==> src/rtl/pep_ks_common_param_pkg.sv <==
// Parameters, helpers and FSM state type shared between the BLWE load feeder
// and the key-switch control.
package pep_ks_common_param_pkg;

    typedef enum logic [1:0] {
        ST_IDLE = 2'd0,
        ST_XFER = 2'd1,
        ST_DONE = 2'd2
    } ldb_state_e;

    function automatic int calc_beat_nb(input int coef_nb, input int beat_coef);
        return (coef_nb + beat_coef - 1) / beat_coef;
    endfunction

    // Valid coefficients in the final beat, always within 1..beat_coef.
    function automatic int calc_last_coef(input int coef_nb, input int beat_coef);
        return coef_nb - (calc_beat_nb(coef_nb, beat_coef) - 1) * beat_coef;
    endfunction

    localparam int DEF_MOD_Q_W       = 32;
    localparam int DEF_PID_W         = 5;
    localparam int DEF_KS_IF_SUBW_NB = 2;
    localparam int DEF_KS_IF_COEF_NB = 4;
    localparam int DEF_BLWE_COEF_NB  = 2049;
    localparam int DEF_BEAT_COEF     = DEF_KS_IF_SUBW_NB * DEF_KS_IF_COEF_NB;
    localparam int BEAT_NB           = calc_beat_nb(DEF_BLWE_COEF_NB, DEF_BEAT_COEF);
    localparam int LAST_COEF         = calc_last_coef(DEF_BLWE_COEF_NB, DEF_BEAT_COEF);

endpackage

==> src/rtl/pep_ldb_last_mask.sv <==
// Constant masks for the final beat of a ciphertext: which sub-words are
// written and which coefficient lanes keep their data.
module pep_ldb_last_mask
    import pep_ks_common_param_pkg::*;
#(
    parameter int MOD_Q_W       = 32,
    parameter int KS_IF_SUBW_NB = 2,
    parameter int KS_IF_COEF_NB = 4,
    parameter int LAST_COEF     = 1
) (
    output logic [KS_IF_SUBW_NB-1:0]                       wr_en_mask,
    output logic [KS_IF_SUBW_NB*KS_IF_COEF_NB*MOD_Q_W-1:0] lane_bit_mask
);

    localparam int BEAT_COEF = KS_IF_SUBW_NB * KS_IF_COEF_NB;

    for (genvar s = 0; s < KS_IF_SUBW_NB; s++) begin : g_subw
        assign wr_en_mask[s] = (s * KS_IF_COEF_NB < LAST_COEF);
    end

    for (genvar i = 0; i < BEAT_COEF; i++) begin : g_lane
        assign lane_bit_mask[i*MOD_Q_W +: MOD_Q_W] = (i < LAST_COEF) ? '1 : '0;
    end

endmodule

==> src/rtl/pep_ldb_blram_feeder.sv <==
// Loads one BLWE per command from the beat stream into the key-switch BLWE RAM
// write port, flags the final beat and reports completion with the PID.
module pep_ldb_blram_feeder
    import pep_ks_common_param_pkg::*;
#(
    parameter int MOD_Q_W       = 32,
    parameter int PID_W         = 5,
    parameter int KS_IF_SUBW_NB = 2,
    parameter int KS_IF_COEF_NB = 4,
    parameter int BLWE_COEF_NB  = 2049
) (
    input  logic                                             clk,
    input  logic                                             s_rst_n,
    input  logic [PID_W-1:0]                                 cmd_pid,
    input  logic                                             cmd_vld,
    output logic                                             cmd_rdy,
    input  logic [KS_IF_SUBW_NB*KS_IF_COEF_NB*MOD_Q_W-1:0]   in_data,
    input  logic                                             in_vld,
    output logic                                             in_rdy,
    output logic [KS_IF_SUBW_NB-1:0]                         ldb_blram_wr_en,
    output logic [KS_IF_SUBW_NB*PID_W-1:0]                   ldb_blram_wr_pid,
    output logic [KS_IF_SUBW_NB*KS_IF_COEF_NB*MOD_Q_W-1:0]   ldb_blram_wr_data,
    output logic [KS_IF_SUBW_NB-1:0]                         ldb_blram_wr_pbs_last,
    output logic [PID_W-1:0]                                 ldb_done_pid,
    output logic                                             ldb_done,
    output logic                                             error_in_ovf
);

    localparam int BEAT_COEF   = KS_IF_SUBW_NB * KS_IF_COEF_NB;
    localparam int DATA_W      = BEAT_COEF * MOD_Q_W;
    localparam int BEAT_NB_L   = calc_beat_nb(BLWE_COEF_NB, BEAT_COEF);
    localparam int LAST_COEF_L = calc_last_coef(BLWE_COEF_NB, BEAT_COEF);
    localparam int CNT_W       = $clog2(BEAT_NB_L + 1);

    logic [KS_IF_SUBW_NB-1:0] last_en_mask;
    logic [DATA_W-1:0]        last_lane_mask;

    pep_ldb_last_mask #(
        .MOD_Q_W       (MOD_Q_W),
        .KS_IF_SUBW_NB (KS_IF_SUBW_NB),
        .KS_IF_COEF_NB (KS_IF_COEF_NB),
        .LAST_COEF     (LAST_COEF_L)
    ) u_last_mask (
        .wr_en_mask    (last_en_mask),
        .lane_bit_mask (last_lane_mask)
    );

    ldb_state_e                 state_q, state_d;
    logic [PID_W-1:0]           pid_q, pid_d;
    logic [CNT_W-1:0]           beat_cnt_q, beat_cnt_d;
    logic                       cmd_rdy_q, cmd_rdy_d;
    logic                       in_rdy_q, in_rdy_d;
    logic [KS_IF_SUBW_NB-1:0]   wr_en_q, wr_en_d;
    logic [KS_IF_SUBW_NB*PID_W-1:0] wr_pid_q, wr_pid_d;
    logic [DATA_W-1:0]          wr_data_q, wr_data_d;
    logic [KS_IF_SUBW_NB-1:0]   wr_pbs_last_q, wr_pbs_last_d;
    logic [PID_W-1:0]           done_pid_q, done_pid_d;
    logic                       done_q, done_d;
    logic                       error_q, error_d;

    logic beat_acc;
    logic last_beat;

    assign beat_acc  = in_vld & in_rdy_q;
    assign last_beat = (beat_cnt_q == CNT_W'(BEAT_NB_L - 1));

    always_comb begin
        state_d       = state_q;
        pid_d         = pid_q;
        beat_cnt_d    = beat_cnt_q;
        wr_en_d       = '0;
        wr_pid_d      = wr_pid_q;
        wr_data_d     = wr_data_q;
        wr_pbs_last_d = '0;
        done_pid_d    = done_pid_q;
        done_d        = 1'b0;
        error_d       = error_q;

        case (state_q)
            ST_IDLE: begin
                if (cmd_vld && cmd_rdy_q) begin
                    pid_d      = cmd_pid;
                    beat_cnt_d = '0;
                    state_d    = ST_XFER;
                end
            end
            ST_XFER: begin
                if (beat_acc) begin
                    beat_cnt_d       = beat_cnt_q + CNT_W'(1);
                    wr_en_d          = last_beat ? last_en_mask : '1;
                    wr_data_d        = last_beat ? (in_data & last_lane_mask) : in_data;
                    wr_pid_d         = {KS_IF_SUBW_NB{pid_q}};
                    wr_pbs_last_d[0] = last_beat;
                    if (last_beat) begin
                        state_d    = ST_DONE;
                        done_d     = 1'b1;
                        done_pid_d = pid_q;
                    end
                end
            end
            ST_DONE: state_d = ST_IDLE;
            default: state_d = ST_IDLE;
        endcase

        // Stray beats are left unconsumed; only the sticky flag records them.
        if (in_vld && (state_q != ST_XFER)) begin
            error_d = 1'b1;
        end

        cmd_rdy_d = (state_d == ST_IDLE);
        in_rdy_d  = (state_d == ST_XFER);
    end

    always_ff @(posedge clk) begin
        if (!s_rst_n) begin
            state_q       <= ST_IDLE;
            pid_q         <= '0;
            beat_cnt_q    <= '0;
            cmd_rdy_q     <= 1'b0;
            in_rdy_q      <= 1'b0;
            wr_en_q       <= '0;
            wr_pid_q      <= '0;
            wr_data_q     <= '0;
            wr_pbs_last_q <= '0;
            done_pid_q    <= '0;
            done_q        <= 1'b0;
            error_q       <= 1'b0;
        end else begin
            state_q       <= state_d;
            pid_q         <= pid_d;
            beat_cnt_q    <= beat_cnt_d;
            cmd_rdy_q     <= cmd_rdy_d;
            in_rdy_q      <= in_rdy_d;
            wr_en_q       <= wr_en_d;
            wr_pid_q      <= wr_pid_d;
            wr_data_q     <= wr_data_d;
            wr_pbs_last_q <= wr_pbs_last_d;
            done_pid_q    <= done_pid_d;
            done_q        <= done_d;
            error_q       <= error_d;
        end
    end

    assign cmd_rdy               = cmd_rdy_q;
    assign in_rdy                = in_rdy_q;
    assign ldb_blram_wr_en       = wr_en_q;
    assign ldb_blram_wr_pid      = wr_pid_q;
    assign ldb_blram_wr_data     = wr_data_q;
    assign ldb_blram_wr_pbs_last = wr_pbs_last_q;
    assign ldb_done_pid          = done_pid_q;
    assign ldb_done              = done_q;
    assign error_in_ovf          = error_q;

endmodule

==> config.mk <==
export PLATFORM = asap7
export DESIGN_NAME = pep_ldb_blram_feeder
export DESIGN_NICKNAME = d
export VERILOG_FILES = /design/src/rtl/pep_ks_common_param_pkg.sv /design/src/rtl/pep_ldb_last_mask.sv /design/src/rtl/pep_ldb_blram_feeder.sv
export SDC_FILE = /design/constraint.sdc
export NUM_CORES = 1
export LEC_CHECK = 0
export ABC_AREA = 0
export BUFFER_PORTS_ARGS = -buffer_cell BUFx2_ASAP7_75t_R
export CORE_AREA = 2 2 21.7 21.9
export CORNER = WC
export DETAILED_ROUTE_END_ITERATION = 6
export DIE_AREA = 0 0 23.7 23.9
export PLACE_DENSITY = 0.8
export SYNTH_ARGS = -nofsm -noshare
export SYNTH_HDL_FRONTEND = slang
export SYNTH_SLANG_ARGS = --single-unit
==> constraint.sdc <==
# times in ps, capacitances in fF
create_clock -name clk -period 390 [get_ports clk]
set_input_delay 58.5 -clock clk [delete_from_list [all_inputs] [get_ports clk]]
set_output_delay 58.5 -clock clk [all_outputs]
set_load 0.5 [all_outputs]
# Word-level counts from Yosys, hierarchy flattened
# Index checks and enable logic that the tools add are counted.
[classes]
order_cmp = 0
mux = 10
n_eq_ne = 6
multipliers = 0
add_sub_neg = 1
div_mod_pow = 0
shift = 0
reduce_logical = 10
bitwise = 1
[op_table]
columns = ["cell", "n"]
rows = [
  ["2-to-1 mux 256 bit", 1],
  ["2-to-1 mux 9 bit", 2],
  ["case mux 9 bit (2 select lines)", 1],
  ["adder 9 x 1 -> 9 bit (second input constant)", 1],
  ["== test 9 bit (second input constant)", 1],
  ["AND reduction 3 bit", 3],
  ["2-to-1 mux 2 bit", 4],
  ["== test 2 x 1 -> 1 bit (second input constant)", 2],
  ["logical NOT 2 bit", 2],
  ["!= test 2 bit (second input constant)", 2],
  ["case mux 2 bit (2 select lines)", 1],
  ["AND reduction 2 bit", 2],
  ["logical AND 1 bit", 2],
  ["!= test 2 x 1 -> 1 bit (second input constant)", 1],
  ["nonzero test 2 bit", 1],
  ["bitwise AND 1 bit", 1],
  ["2-to-1 mux 1 bit", 1],
]
[word_totals]
romBits = 0
output_inout_bits = 279
ramBits = 0
in_bits = 265
mem_count = 0
register_bits = 295
wordCells = 41
latch_bits = 0

# Longest topological paths before layout
# Gate-level depths: netlist of run 1.
[logic_depth]
ltp_word = 5
depth_mapped = 9
mapped_depth_nobuf = 5

# By module
# From an unflattened synthesis of run 1, not the netlist that was laid out.
[hier_totals]
cells_unflattened = 1840
area_unflattened_um2 = 217.884
[by_module_without_submodules]
columns = ["module", "seq_area_each_um2", "n_inst", "area_each_um2", "cells_each"]
rows = [
  ["pep_ldb_blram_feeder", 83.689, 1, 198.988, 1580],
  ["pep_ldb_last_mask", 0.000, 1, 18.896, 260],
]

# Least setup slack after synthesis of run 1
# Ideal clock, no wire load.
[synth_timing]
kind = "flip-flop to flip-flop"
from = "reg beat_cnt_q[0]"
to = "reg wr_data_q[232] (netlist: ldb_blram_wr_data[232])"
path_slack_ps = -33.0
required_time_ps = 381.8
setup_time_ps = 8.2
arrival_ps = 414.8
n_path_buf = 4
path_stages_with_launch = 10
period_less_slack_ps = 423.0
cell_sequence = "DFFHQNx1 AND4x1 AND4x1 BUFx6f INVx3 AND2x4 BUFx12f BUFx12f AO32x1 BUFx3"
[synth_between]
elab_chain_cells = 2
[synth_lines]
columns = ["element", "line_no", "source"]
rows = [
  ["start: declaration", "pep_ldb_blram_feeder.sv:50", "logic [CNT_W-1:0] beat_cnt_q, beat_cnt_d;"],
  ["start signal: assignment", "pep_ldb_blram_feeder.sv:131", "beat_cnt_q <= beat_cnt_d;"],
  ["== test 9 bit", "pep_ldb_blram_feeder.sv:65", "assign last_beat = (beat_cnt_q == CNT_W'(BEAT_NB_L - 1));"],
  ["2-to-1 mux 256 bit", "pep_ldb_blram_feeder.sv:91", "wr_data_d = last_beat ? (in_data & last_lane_mask) : in_data;"],
  ["end signal: assignment", "pep_ldb_blram_feeder.sv:136", "wr_data_q <= wr_data_d;"],
  ["end: declaration", "pep_ldb_blram_feeder.sv:55", "logic [DATA_W-1:0] wr_data_q, wr_data_d;"],
]
# Every way passes these cells.
# A chain may end at the register's enable or synchronous reset.

# Worst setup path after layout of run 1
[layout_timing]
from = "reg state_q[0]"
to = "reg wr_data_q[100] (netlist: ldb_blram_wr_data[100])"
[layout_between]
elab_chain_cells = 2
[layout_lines]
columns = ["element", "line_no", "source"]
rows = [
  ["start: declaration", "pep_ldb_blram_feeder.sv:48", "ldb_state_e state_q, state_d;"],
  ["start signal: assignment", "pep_ldb_blram_feeder.sv:129", "state_q <= state_d;"],
  ["== test 2 x 1 -> 1 bit", "pep_ldb_blram_feeder.sv:79", "case (state_q)"],
  ["AND reduction 2 bit (no source line)", "-", ""],
]
# Every way passes these cells.

==> results of run 1 <==
[cell usage after synthesis (7+ instances only)]
master    instances
BUFx3           212
OR2x2            38
AND2x2            7
AND3x1           10
BUFx12f          22
OA211x2          62
NAND2x1          26
INVx1           280
AO32x1          209
AO21x1           10
BUFx2           135
DFFHQNx1        287
[through the flow]
| step | total power, mW | setup TNS (ps) | utilization [%] | setup WS [ps] |
|---|---|---|---|---|
| floorplan | 0.864 | -6976 | - | -33.0 |
| CTS | 1.43 | 0 | 57.0 | 2.08 |
| global placement | 0.899 | 0 | 48.4 | 7.55 |
| finish | 1.50 | -3.44 | 63.8 | -3.40 |
| detailed placement | 0.901 | 0 | 48.4 | 5.95 |
| global route | 1.53 | -204 | 63.8 | -8.31 |
[sequential cells by signal (all words and copies together), names as in the netlist]
register / cells
pid_q: 5
beat_cnt_q: 9
ldb_blram_wr_pbs_last: 1
state_q: 2
ldb_done_pid: 5
ldb_blram_wr_pid: 5
ldb_blram_wr_data: 256
cmd_rdy: 1
ldb_blram_wr_en: 2
error_in_ovf: 1
[final cells by class]
cell class                      instances  share of cell area, %
Tap cell                              146                   1.73
Tie cell                                1                 0.0178
Timing Repair Buffer                 1290                   39.0
Multi-Input combinational cell        385                   17.2
Clock inverter                          4                  0.118
Inverter                              282                   5.02
Clock buffer                           53                   2.99
Sequential cell                       287                   34.0
[cells by family after synthesis]
logic type	Yosys count	synth area share, %
flops	287	48.5
other cells	1	0.0253
compound gates	286	19.1
xor+xnor	4	0.371
simple gates	95	4.98
buf+inv	652	27.0
[power by group]
group          switching [mW]  total (mW)  internal (mW)
clock network           0.244       0.514          0.271
logic                  0.0983       0.249          0.148
registers             0.00943       0.737          0.727
total                   0.352        1.50           1.15
[metal layers]
| metal | wire [um] | share of wire [%] | up-vias |
|---|---|---|---|
| M1 | - | - | 6049 |
| M2 | 1680 | 26 | 8257 |
| M3 | 3100 | 48 | 1998 |
| M4 | 1080 | 17 | 489 |
| M5 | 590 | 9.1 | 4 |
| M6 | 2 | 0.031 | 2 |
| M7 | 4 | 0.062 | - |
[worst min-delay path by stage]
stage / from / end / slack [ps] / depth (start not counted)
after floorplan: s_rst_n / ldb_blram_wr_en[0] / 69 / 1
after global placement: in_data[46] / ldb_blram_wr_data[46] / 95 / 2
after detailed placement: in_data[41] / ldb_blram_wr_data[41] / 95 / 2
after CTS: in_data[59] / ldb_blram_wr_data[59] / -58 / 2
after global routing: in_vld / error_in_ovf / 1 / 4
final: in_vld / error_in_ovf / 15 / 4
[timing repair]
action,CTS,global route
cloned,0,0
hold buffers,350,351
endpoints found under the hold margin,264,264
pin swaps,0,8
setup endpoints to repair,6,50
resized for setup,1,9
[worst register-to-register path: cells and delay by family (launching register included)]
family	cells	stage delay [ps]
AO/OA/AOI/OAI	1	103
buffers and inverters	3	133
flip-flops	1	88
AND/OR/NAND/NOR	1	63
==> out/qor.yml, run 1 <==
layout_commonest_cell: "BUFx2"
worst_skew_pair.late_latency_ps: 141
avgSynthCellArea_sq_um: 0.130
cap_violations: 0
async_reset_ff_share_pct: 0
synth.yosys.seq_area_share_pct: 48.5
violations: "negative setup slack"
cp_max_fo: 57
crit_chain: "BUFx2 > OR3x1 > BUFx6f > BUFx6f > AO32x1"
initial_core_util_pct: 44.7
grt_pass1_wl_um: 7760
setup_viol: 2
clock_sinks: 287
first_iter_violations: 645
overflow: 0
synth_flop_cell: "DFFHQNx1"
synth_cell_types: 28
r2r-start: "state_q[0]"
syn_to_final_growth_pct: 42.7
post_drt_wl_per_cell_um: 2.64
post-dp-hpwl_um: 3610
worst_slew_pin_slew_ps: 194
finalHoldViolations: 0
crit_family: "buffers and inverters"
outcome: "finished, violations left"
use_m4_pct: 6.74
cts_setup_buffers: 0
syn-instance-count: 1325
place_congestion: 0.574
coreArea_sq_um: 386
io_buffers: 542
hp-class: "primary input to flip-flop"
cts_buffers: 35
dr.pass1.iters: 5
clock_path_buffers: 3
clk_pin_slew_ps: 23
rows: 73
regToRegSetupSlack_ps: -3
reg2reg_to: "ldb_blram_wr_data[100]"
fill_cells: 1343
postLayoutCellArea_sq_um: 246
crit_end: "ldb_blram_wr_data[100]"
wl_um: 6460
stdcell_count: 2448
finalCriticalPeriod_ps: 393
multiInputGateArea_sq_um: 42.3
cpMostUsedCell: "BUFx6f"
drc: 0
grt_busiest_layer: "M3"
vias: 16800
ys_seq_elements: 287
place_area_sq_um: 187
worstPathArrival_ps: 526
worstPathRequired_ps: 523
drive_above_1_share_pct: 63.7
skew_ps: 9.81
period_share_pct: 101
relSlewSlack_pct: 39.4
rsz0062_at_grt: "yes"
grt_pass1_vias: 13700
h-tree-depth: 2
die_w_um: 23.7
final_max_slew_viol_count: 0
die_h_um: 23.9
cts_tree: "done"
timing.hold.ws_ps: 14.9
grtUsagem2_pct: 19.2
grt_max_degree: 81
io_pins: 544
syn_nets: 1590
slowest_delay_ps: 88
yosys_warnings: 1
power_density_nw_per_um2: 6090
crit_start: "state_q[0]"
diodes: 0
cp_slowest_cell: "DFFHQNx1"
vdd_drop_max_mv: 3.07
final_cell_mix: "BUFx2, DFFHQNx1, INVx1"
crit_cells: 5
fmax_mhz: 2540
seq_area_sq_um: 83.7
r2r_cells: 5
syn-cell-area_sq_um: 173
use_m3_pct: 22.0
path_class: "flip-flop to flip-flop"
place_inst: 1690
grt_usage_pct: 10.9
fin_nets: 2547
layout_setup_ws_ps: -3.40
end_kind: "flip-flop"
worstSetupStartpointType: "flip-flop"
synth_area_leader_cell: "DFFHQNx1"
path_buf_inv: 3
synth_top_area_share_pct: 48.5
ant_nets: 0
root_buffer: "BUFx4"
dieArea_sq_um: 566
p_leak_nw: 3360
synthTopCellsByArea: "DFFHQNx1, AO32x1, BUFx3"
avgViaCountPerCell: 6.86
No activity file was read; power rests on OpenSTA's default activity.
==> run 2: changes to the inputs <==
CORE_AREA = 2 2 22.9 23.1   (was 2 2 21.7 21.9)
DIE_AREA = 0 0 24.9 25.1   (was 0 0 23.7 23.9)
MAX_ROUTING_LAYER = M5   (was default)
PLACE_DENSITY = 0.72   (was 0.8)
==> run 2 against run 1 <==
Net effect: the flow now finishes without violations; die area rose by 10%; clock power is 13% higher; flip-flop and latch count unchanged; register-to-register slack improved by 5 ps; non-clock buffer count up 7; utilization is 6.1 points lower; critical endpoint is now ldb_blram_wr_data[105]; largest power group unchanged.
==> out/qor.yml, run 2 (synthesis gave the netlist of run 1 again) <==
slowest_delay_ps: 86  # -2 ps
fmax_mhz: 2570  # +1.2%
rows: 77  # +5.5%
clock_path_buffers: 3  # unchanged
coreArea_sq_um: 433  # +12%
dpl_worst_slack_ps: -19.3  # -25.3 ps
diodes: 0  # unchanged
post-dp-hpwl_um: 3660  # +1.2%
die_w_um: 24.9  # +5.1%
worst_slew_pin_slew_ps: 212  # +18.1 ps
first_iter_violations: 431  # -33%
finalHoldViolations: 0  # unchanged
dr_wl_m4_um: 976  # -9.9%
cts_tree: "done"
path_class: "flip-flop to flip-flop"
wl_um: 6330  # -2.0%
root_buffer: "BUFx4"
grt_usage_pct: 12.5  # +1.7 points
worstSetupStartpointType: "flip-flop"
dieArea_sq_um: 625  # +10%
finalCriticalPeriod_ps: 389  # -4.58 ps
vias: 16500  # -1.5%
cpMostUsedCell: "BUFx12f"
dr.pass1.iters: 6  # +1
worstPathArrival_ps: 518  # -8 ps
grt_pass1_wl_um: 7680  # -1.0%
grt_pass1_vias: 13600  # -0.54%
avgViaCountPerCell: 6.69  # -2.5%
relSlewSlack_pct: 33.8  # -5.7 points
largest_register_ffs: 256  # unchanged
outcome: "finished, final reports clean"
clk_pin_slew_ps: 23  # about the same
layout_setup_ws_ps: 1.18  # +4.58 ps
syn_to_final_growth_pct: 44.6
setup_viol: 0  # -2
cts_buffers: 37  # +5.7%
initial_core_util_pct: 39.9  # -4.8 points
cap_violations: 0  # unchanged
h-tree-depth: 2  # unchanged
io_buffers: 542  # unchanged
place_area_sq_um: 187  # +0.14%
drc: 0  # unchanged
io_pins: 544  # unchanged
drt-m2-wl_um: 1810  # +7.4%
path_buf_inv: 4  # +1
place_congestion: 0.642  # +12%
worstPathRequired_ps: 519  # -4 ps
postLayoutCellArea_sq_um: 250  # +1.4%
tns_ps: 0  # +3.44 ps
crit_family: "buffers and inverters"
rsz0062_at_grt: "yes"
cp_max_fo: 20  # -65%
fin_nets: 2556  # +0.35%
clock_sinks: 287  # unchanged
skew_ps: 12.4  # +2.59 ps
drive_above_1_share_pct: 64.0  # +0.34 points
grt_max_degree: 88  # +8.6%
final_cell_mix: "BUFx2, DFFHQNx1, INVx1"
die_h_um: 25.1  # +5.0%
power_density_nw_per_um2: 6270  # +3.0%
p_leak_nw: 3440  # +2.5%
ant_nets: 0  # unchanged
vdd_drop_max_mv: 3.08  # +0.41%
layout_commonest_cell: "BUFx2"
cp_slowest_cell: "DFFHQNx1"
routed-wl-m3_um: 2970  # -4.1%
hp-class: "primary input to flip-flop"
crit_chain: "BUFx3 > OR3x2 > BUFx6f > BUFx12f > BUFx12f > AO32x1"
final_max_slew_viol_count: 0  # unchanged
worst_skew_pair.late_latency_ps: 144  # +3 ps
end_kind: "flip-flop"
period_share_pct: 99.7  # -1.2 points
post_drt_wl_per_cell_um: 2.56  # -3.0%
overflow: 0  # unchanged
-- run 2: cell types whose count changed in the layout (fill, tap and decap cells not counted), sizes merged --
cell	change
BUF	+17
INV	-1
-- run 2: layout make-up --
cell class | instances | area, sq um
tie cells | 1 | 0.0437
clock inverters | 3 | 0.219
multi-input cells | 385 | 42.4
inverters | 282 | 12.4
clock buffers | 63 | 8.97
fillers | 1644 | 184
well taps | 154 | 4.49
flip-flops and latches | 287 | 83.7
repair buffers | 1297 | 97.6
-- run 2: worst paths after layout --
path                                            start                endpoint  slack, ps  cells past startpoint
worst max-delay path                       state_q[0]  ldb_blram_wr_data[105]          1                      6
worst min-delay path                     in_data[245]  ldb_blram_wr_data[245]         17                      4
worst max register to register             state_q[0]  ldb_blram_wr_data[105]          1                      6
worst min register to register  ldb_blram_wr_data[50]   ldb_blram_wr_data[50]        100                      2
-- run 2: repair_timing --
item / CTS / global route
resized for setup: 8 / 28
setup endpoints to repair: 50 / 101
cloned: 0 / 4
endpoints found under the hold margin: 268 / 263
setup buffers: 0 / 1
hold buffers: 355 / 344
pin swaps: 0 / 2
-- run 2: where the power goes --
| part | internal, mW | leakage (nW) | switching, mW |
|---|---|---|---|
| clock network | 0.328 | 164 | 0.251 |
| logic | 0.150 | 2540 | 0.0975 |
| registers | 0.727 | 736 | 0.00897 |
| total | 1.20 | 3440 | 0.357 |
-- run 2: layer usage --
| metal | global-route usage, % | vias up | part of all wire [%] |
|---|---|---|---|
| M1 | - | 6074 | - |
| M6 | - | 0 | 0 |
| M7 | - | - | 0 |
| M3 | 18.2 | 1765 | 47 |
| M5 | 5.55 | 0 | 9.1 |
| M2 | 18.1 | 8225 | 29 |
| M4 | 5.70 | 484 | 15 |
-- run 2: per-stage QoR --
| stage | utilization (%) | hold slack (ps) | instances | power, mW |
|---|---|---|---|---|
| floorplan | - | 68.8 | 1325 | 0.864 |
| global placement | 43.3 | 94.3 | 1702 | 0.900 |
| detailed placement | 43.3 | 94.0 | 1702 | 0.901 |
| CTS | 51.4 | -59.0 | 2123 | 1.50 |
| global route | 57.6 | 4.75 | 2472 | 1.60 |
| finish | 57.6 | 17.0 | 2472 | 1.57 |
-- run 2: tightest hold or removal path, stage by stage --
cell     delay, ps
BUFx2           24
BUFx2           26
BUFx2           26
OA211x2         46
==> run 3: changes to the inputs <==
CORE_AREA = 2 2 25.5 25.7   (was 2 2 22.9 23.1)
DIE_AREA = 0 0 27.5 27.7   (was 0 0 24.9 25.1)
PLACE_DENSITY = 0.7   (was 0.72)
SYNTH_HIERARCHICAL = 1   (was default)
SYNTH_MINIMUM_KEEP_SIZE = 0   (was default)
==> run 3 against run 2 <==
Net effect: the flow now finishes with violations (negative setup slack); die area is 22% higher; final cell count is 1.8% higher; critical path depth is 1 higher; setup slack worse by 8.1 ps; register-to-register slack worse by 8 ps; total power is 6.9% lower; global-route usage is 1.5 points lower; design area is 3.3% higher; sequential power is 0.9% lower; largest cell class is now multi-input gates; highest routed layer unchanged.
==> out/qor.yml, run 3 <==
rows: 87  # +13%
reg2reg_to: "ldb_blram_wr_data[118]"
wl_um: 5760  # -9.0%
io_buffers: 542  # unchanged
grt_pass1_vias: 14600  # +7.8%
yosysMostFrequentCell: "BUFx2"
path_class: "flip-flop to flip-flop"
ant_nets: 0  # unchanged
drc: 0  # unchanged
violations: "negative setup slack"
vdd_drop_max_mv: 2.78  # -9.8%
synth.yosys.seq_area_share_pct: 38.4  # -10 points
synth_area_leader_cell: "DFFHQNx1"
hp-class: "primary input to flip-flop"
coreArea_sq_um: 551  # +27%
p_leak_nw: 4150  # +20%
grt_usage_pct: 11.1  # -1.5 points
fmax_mhz: 2520  # -2.0%
clk_pin_slew_ps: 23  # about the same
finalCriticalPeriod_ps: 397  # +8.05 ps
power_density_nw_per_um2: 5650  # -9.9%
avgSynthCellArea_sq_um: 0.118  # -9.1%
layout_setup_ws_ps: -6.87  # -8.05 ps
worstPathArrival_ps: 508  # -10 ps
cts_tree: "done"
clock_path_buffers: 3  # unchanged
timing.hold.ws_ps: 9.21  # -7.75 ps
clock_sinks: 287  # unchanged
worst_skew_pair.late_latency_ps: 126  # -18 ps
crit_start: "beat_cnt_q[2]"
syn-instance-count: 1840  # +39%
r2r_cells: 7  # +1
synth_cell_types: 30  # +7.1%
drive_above_1_share_pct: 62.0  # -2.0 points
syn_to_final_growth_pct: 18.4
relSlewSlack_pct: 51.6  # +18 points
grt_max_degree: 86  # -2.3%
largest_register_ffs: 256  # unchanged
grt_pass1_wl_um: 8270  # +7.7%
die_w_um: 27.5  # +10%
holdCritStartpoint: "cmd_pid[4]"
worstPathRequired_ps: 501  # -18 ps
whs_path_depth: 3  # -1
avgViaCountPerCell: 6.34  # -5.3%
syn-cell-area_sq_um: 218  # +26%
diodes: 0  # unchanged
holdPathEnd: "pid_q[4]"
rsz0062_at_grt: "yes"
fin_nets: 2597  # +1.6%
final_cell_mix: "BUFx2, DFFHQNx1, INVx1"
async_reset_ff_share_pct: 0  # unchanged
end_kind: "flip-flop"
period_share_pct: 102  # +2.1 points
ys_seq_elements: 287  # unchanged
worstSetupStartpointType: "flip-flop"
place_area_sq_um: 246  # +31%
regToRegSetupSlack_ps: -7  # -8 ps
cp_max_fo: 12  # -40%
worst_slew_pin_slew_ps: 155  # -56.9 ps
r2r-start: "beat_cnt_q[2]"
cap_violations: 0  # unchanged
overflow: 0  # unchanged
die_h_um: 27.7  # +10%
root_buffer: "BUFx8"
place_congestion: 0.603  # -6.1%
vias: 16000  # -3.5%
dr.pass1.iters: 4  # -2
setup_viol: 149  # +149
synth_top_area_share_pct: 38.4  # -10 points
io_pins: 544  # unchanged
outcome: "finished, violations left"
yosys_warnings: 33  # +32
cts_buffers: 18  # -51%
skew_ps: 13.0  # +0.576 ps
synthTopCellsByArea: "DFFHQNx1, OA211x2, BUFx2"
h-tree-depth: 1  # -1
layout_commonest_cell: "BUFx2"
postLayoutCellArea_sq_um: 258  # +3.3%
finalHoldViolations: 0  # unchanged
first_iter_violations: 369  # -14%
synth_flop_cell: "DFFHQNx1"
initial_core_util_pct: 39.6  # -0.27 points
post_drt_wl_per_cell_um: 2.29  # -11%
final_max_slew_viol_count: 0  # unchanged
dieArea_sq_um: 762  # +22%
post-dp-hpwl_um: 4440  # +21%
synth_common_cells: "BUFx2, DFFHQNx1, INVx1, OA211x2, AND2x2"
## run 3: cell types whose count changed in the layout (fill, tap and decap cells not counted), sizes merged, moves of 4 or more
| cell | before | now |
|---|---|---|
| AND2 | 9 | 262 |
| AO21 | 10 | 26 |
| AO32 | 209 | 0 |
| BUF | 1360 | 663 |
| INV | 285 | 281 |
| NAND2 | 26 | 16 |
| OA21 | 2 | 241 |
| OA211 | 62 | 273 |
| OR2 | 39 | 2 |
| TIEHI | 0 | 33 |
| TIELO | 1 | 226 |
## run 3: cells by family after synthesis
group / after synthesis / share of synthesized area (%)
flip-flops: 287 / 38.4
buffers and inverters: 697 / 21.7
AND/OR/NAND/NOR: 304 / 12.3
other: 3 / 0.0602
AO/OA/AOI/OAI: 546 / 27.3
XOR/XNOR: 3 / 0.221
## run 3: critical path, stage by stage (launching register included)
cell,delay (ps)
DFFHQNx1,82
AND4x1,51
AND3x2,51
NAND2x2,30
BUFx6f,43
BUFx12f,34
OA211x2,49
OA21x2,37
## run 3: final cells by class
| type | instances | area (sq um) |
|---|---|---|
| clock inverters | 3 | 0.262 |
| fillers | 2698 | 293 |
| well taps | 174 | 5.07 |
| inverters | 278 | 12.2 |
| clock buffers | 28 | 6.97 |
| tie cells | 259 | 11.3 |
| repair buffers | 635 | 51.7 |
| multi-input cells | 853 | 86.8 |
| flip-flops and latches | 287 | 83.7 |
## run 3: routing by layer
| metal | part of all wire [%] | routed length, um | global-route usage (%) |
|---|---|---|---|
| M3 | 43 | 2460 | 16.0 |
| M2 | 36 | 2100 | 17.5 |
| M4 | 11 | 638 | 3.84 |
| M7 | 0 | 0 | - |
| M6 | 0 | 0 | - |
| M5 | 9.8 | 567 | 4.63 |
## run 3: worst max path at each step
| stage | slack, ps | endpoint |
|---|---|---|
| finish | -7 | ldb_blram_wr_data[118] |
| global route | -21 | ldb_blram_wr_data[228] |
| CTS | -7 | ldb_blram_wr_data[112] |
| detailed placement | -28 | ldb_blram_wr_data[230] |
| global placement | -19 | ldb_blram_wr_data[238] |
| floorplan | -6 | ldb_blram_wr_data[100] |
## run 3: timing repair
item / CTS / global route
resized for setup: 32 / 26
setup endpoints to repair: 160 / 223
hold endpoints to repair: 5 / 0
gates cloned: 3 / 7
pin swaps: 6 / 31
hold buffers: 5 / 0
setup buffers: 2 / 5
## run 3: stage by stage
stage | setup TNS, ps | setup slack, ps | util [%] | power, mW | instances
after floorplan | -1085 | -5.64 | - | 0.905 | 2096
after global placement | -314 | -19.0 | 44.7 | 0.942 | 2464
after detailed placement | -667 | -28.0 | 44.7 | 0.943 | 2464
after CTS | -677 | -7.32 | 46.4 | 1.46 | 2505
after global routing | -3230 | -20.9 | 46.9 | 1.49 | 2517
final | -434 | -6.87 | 46.9 | 1.46 | 2517
## run 3: power by group
part	leakage, nW	total, mW	internal, mW	switching [mW]
Combinational	3260	0.192	0.108	0.0801
Clock	152	0.535	0.292	0.244
Sequential	734	0.730	0.723	0.00647
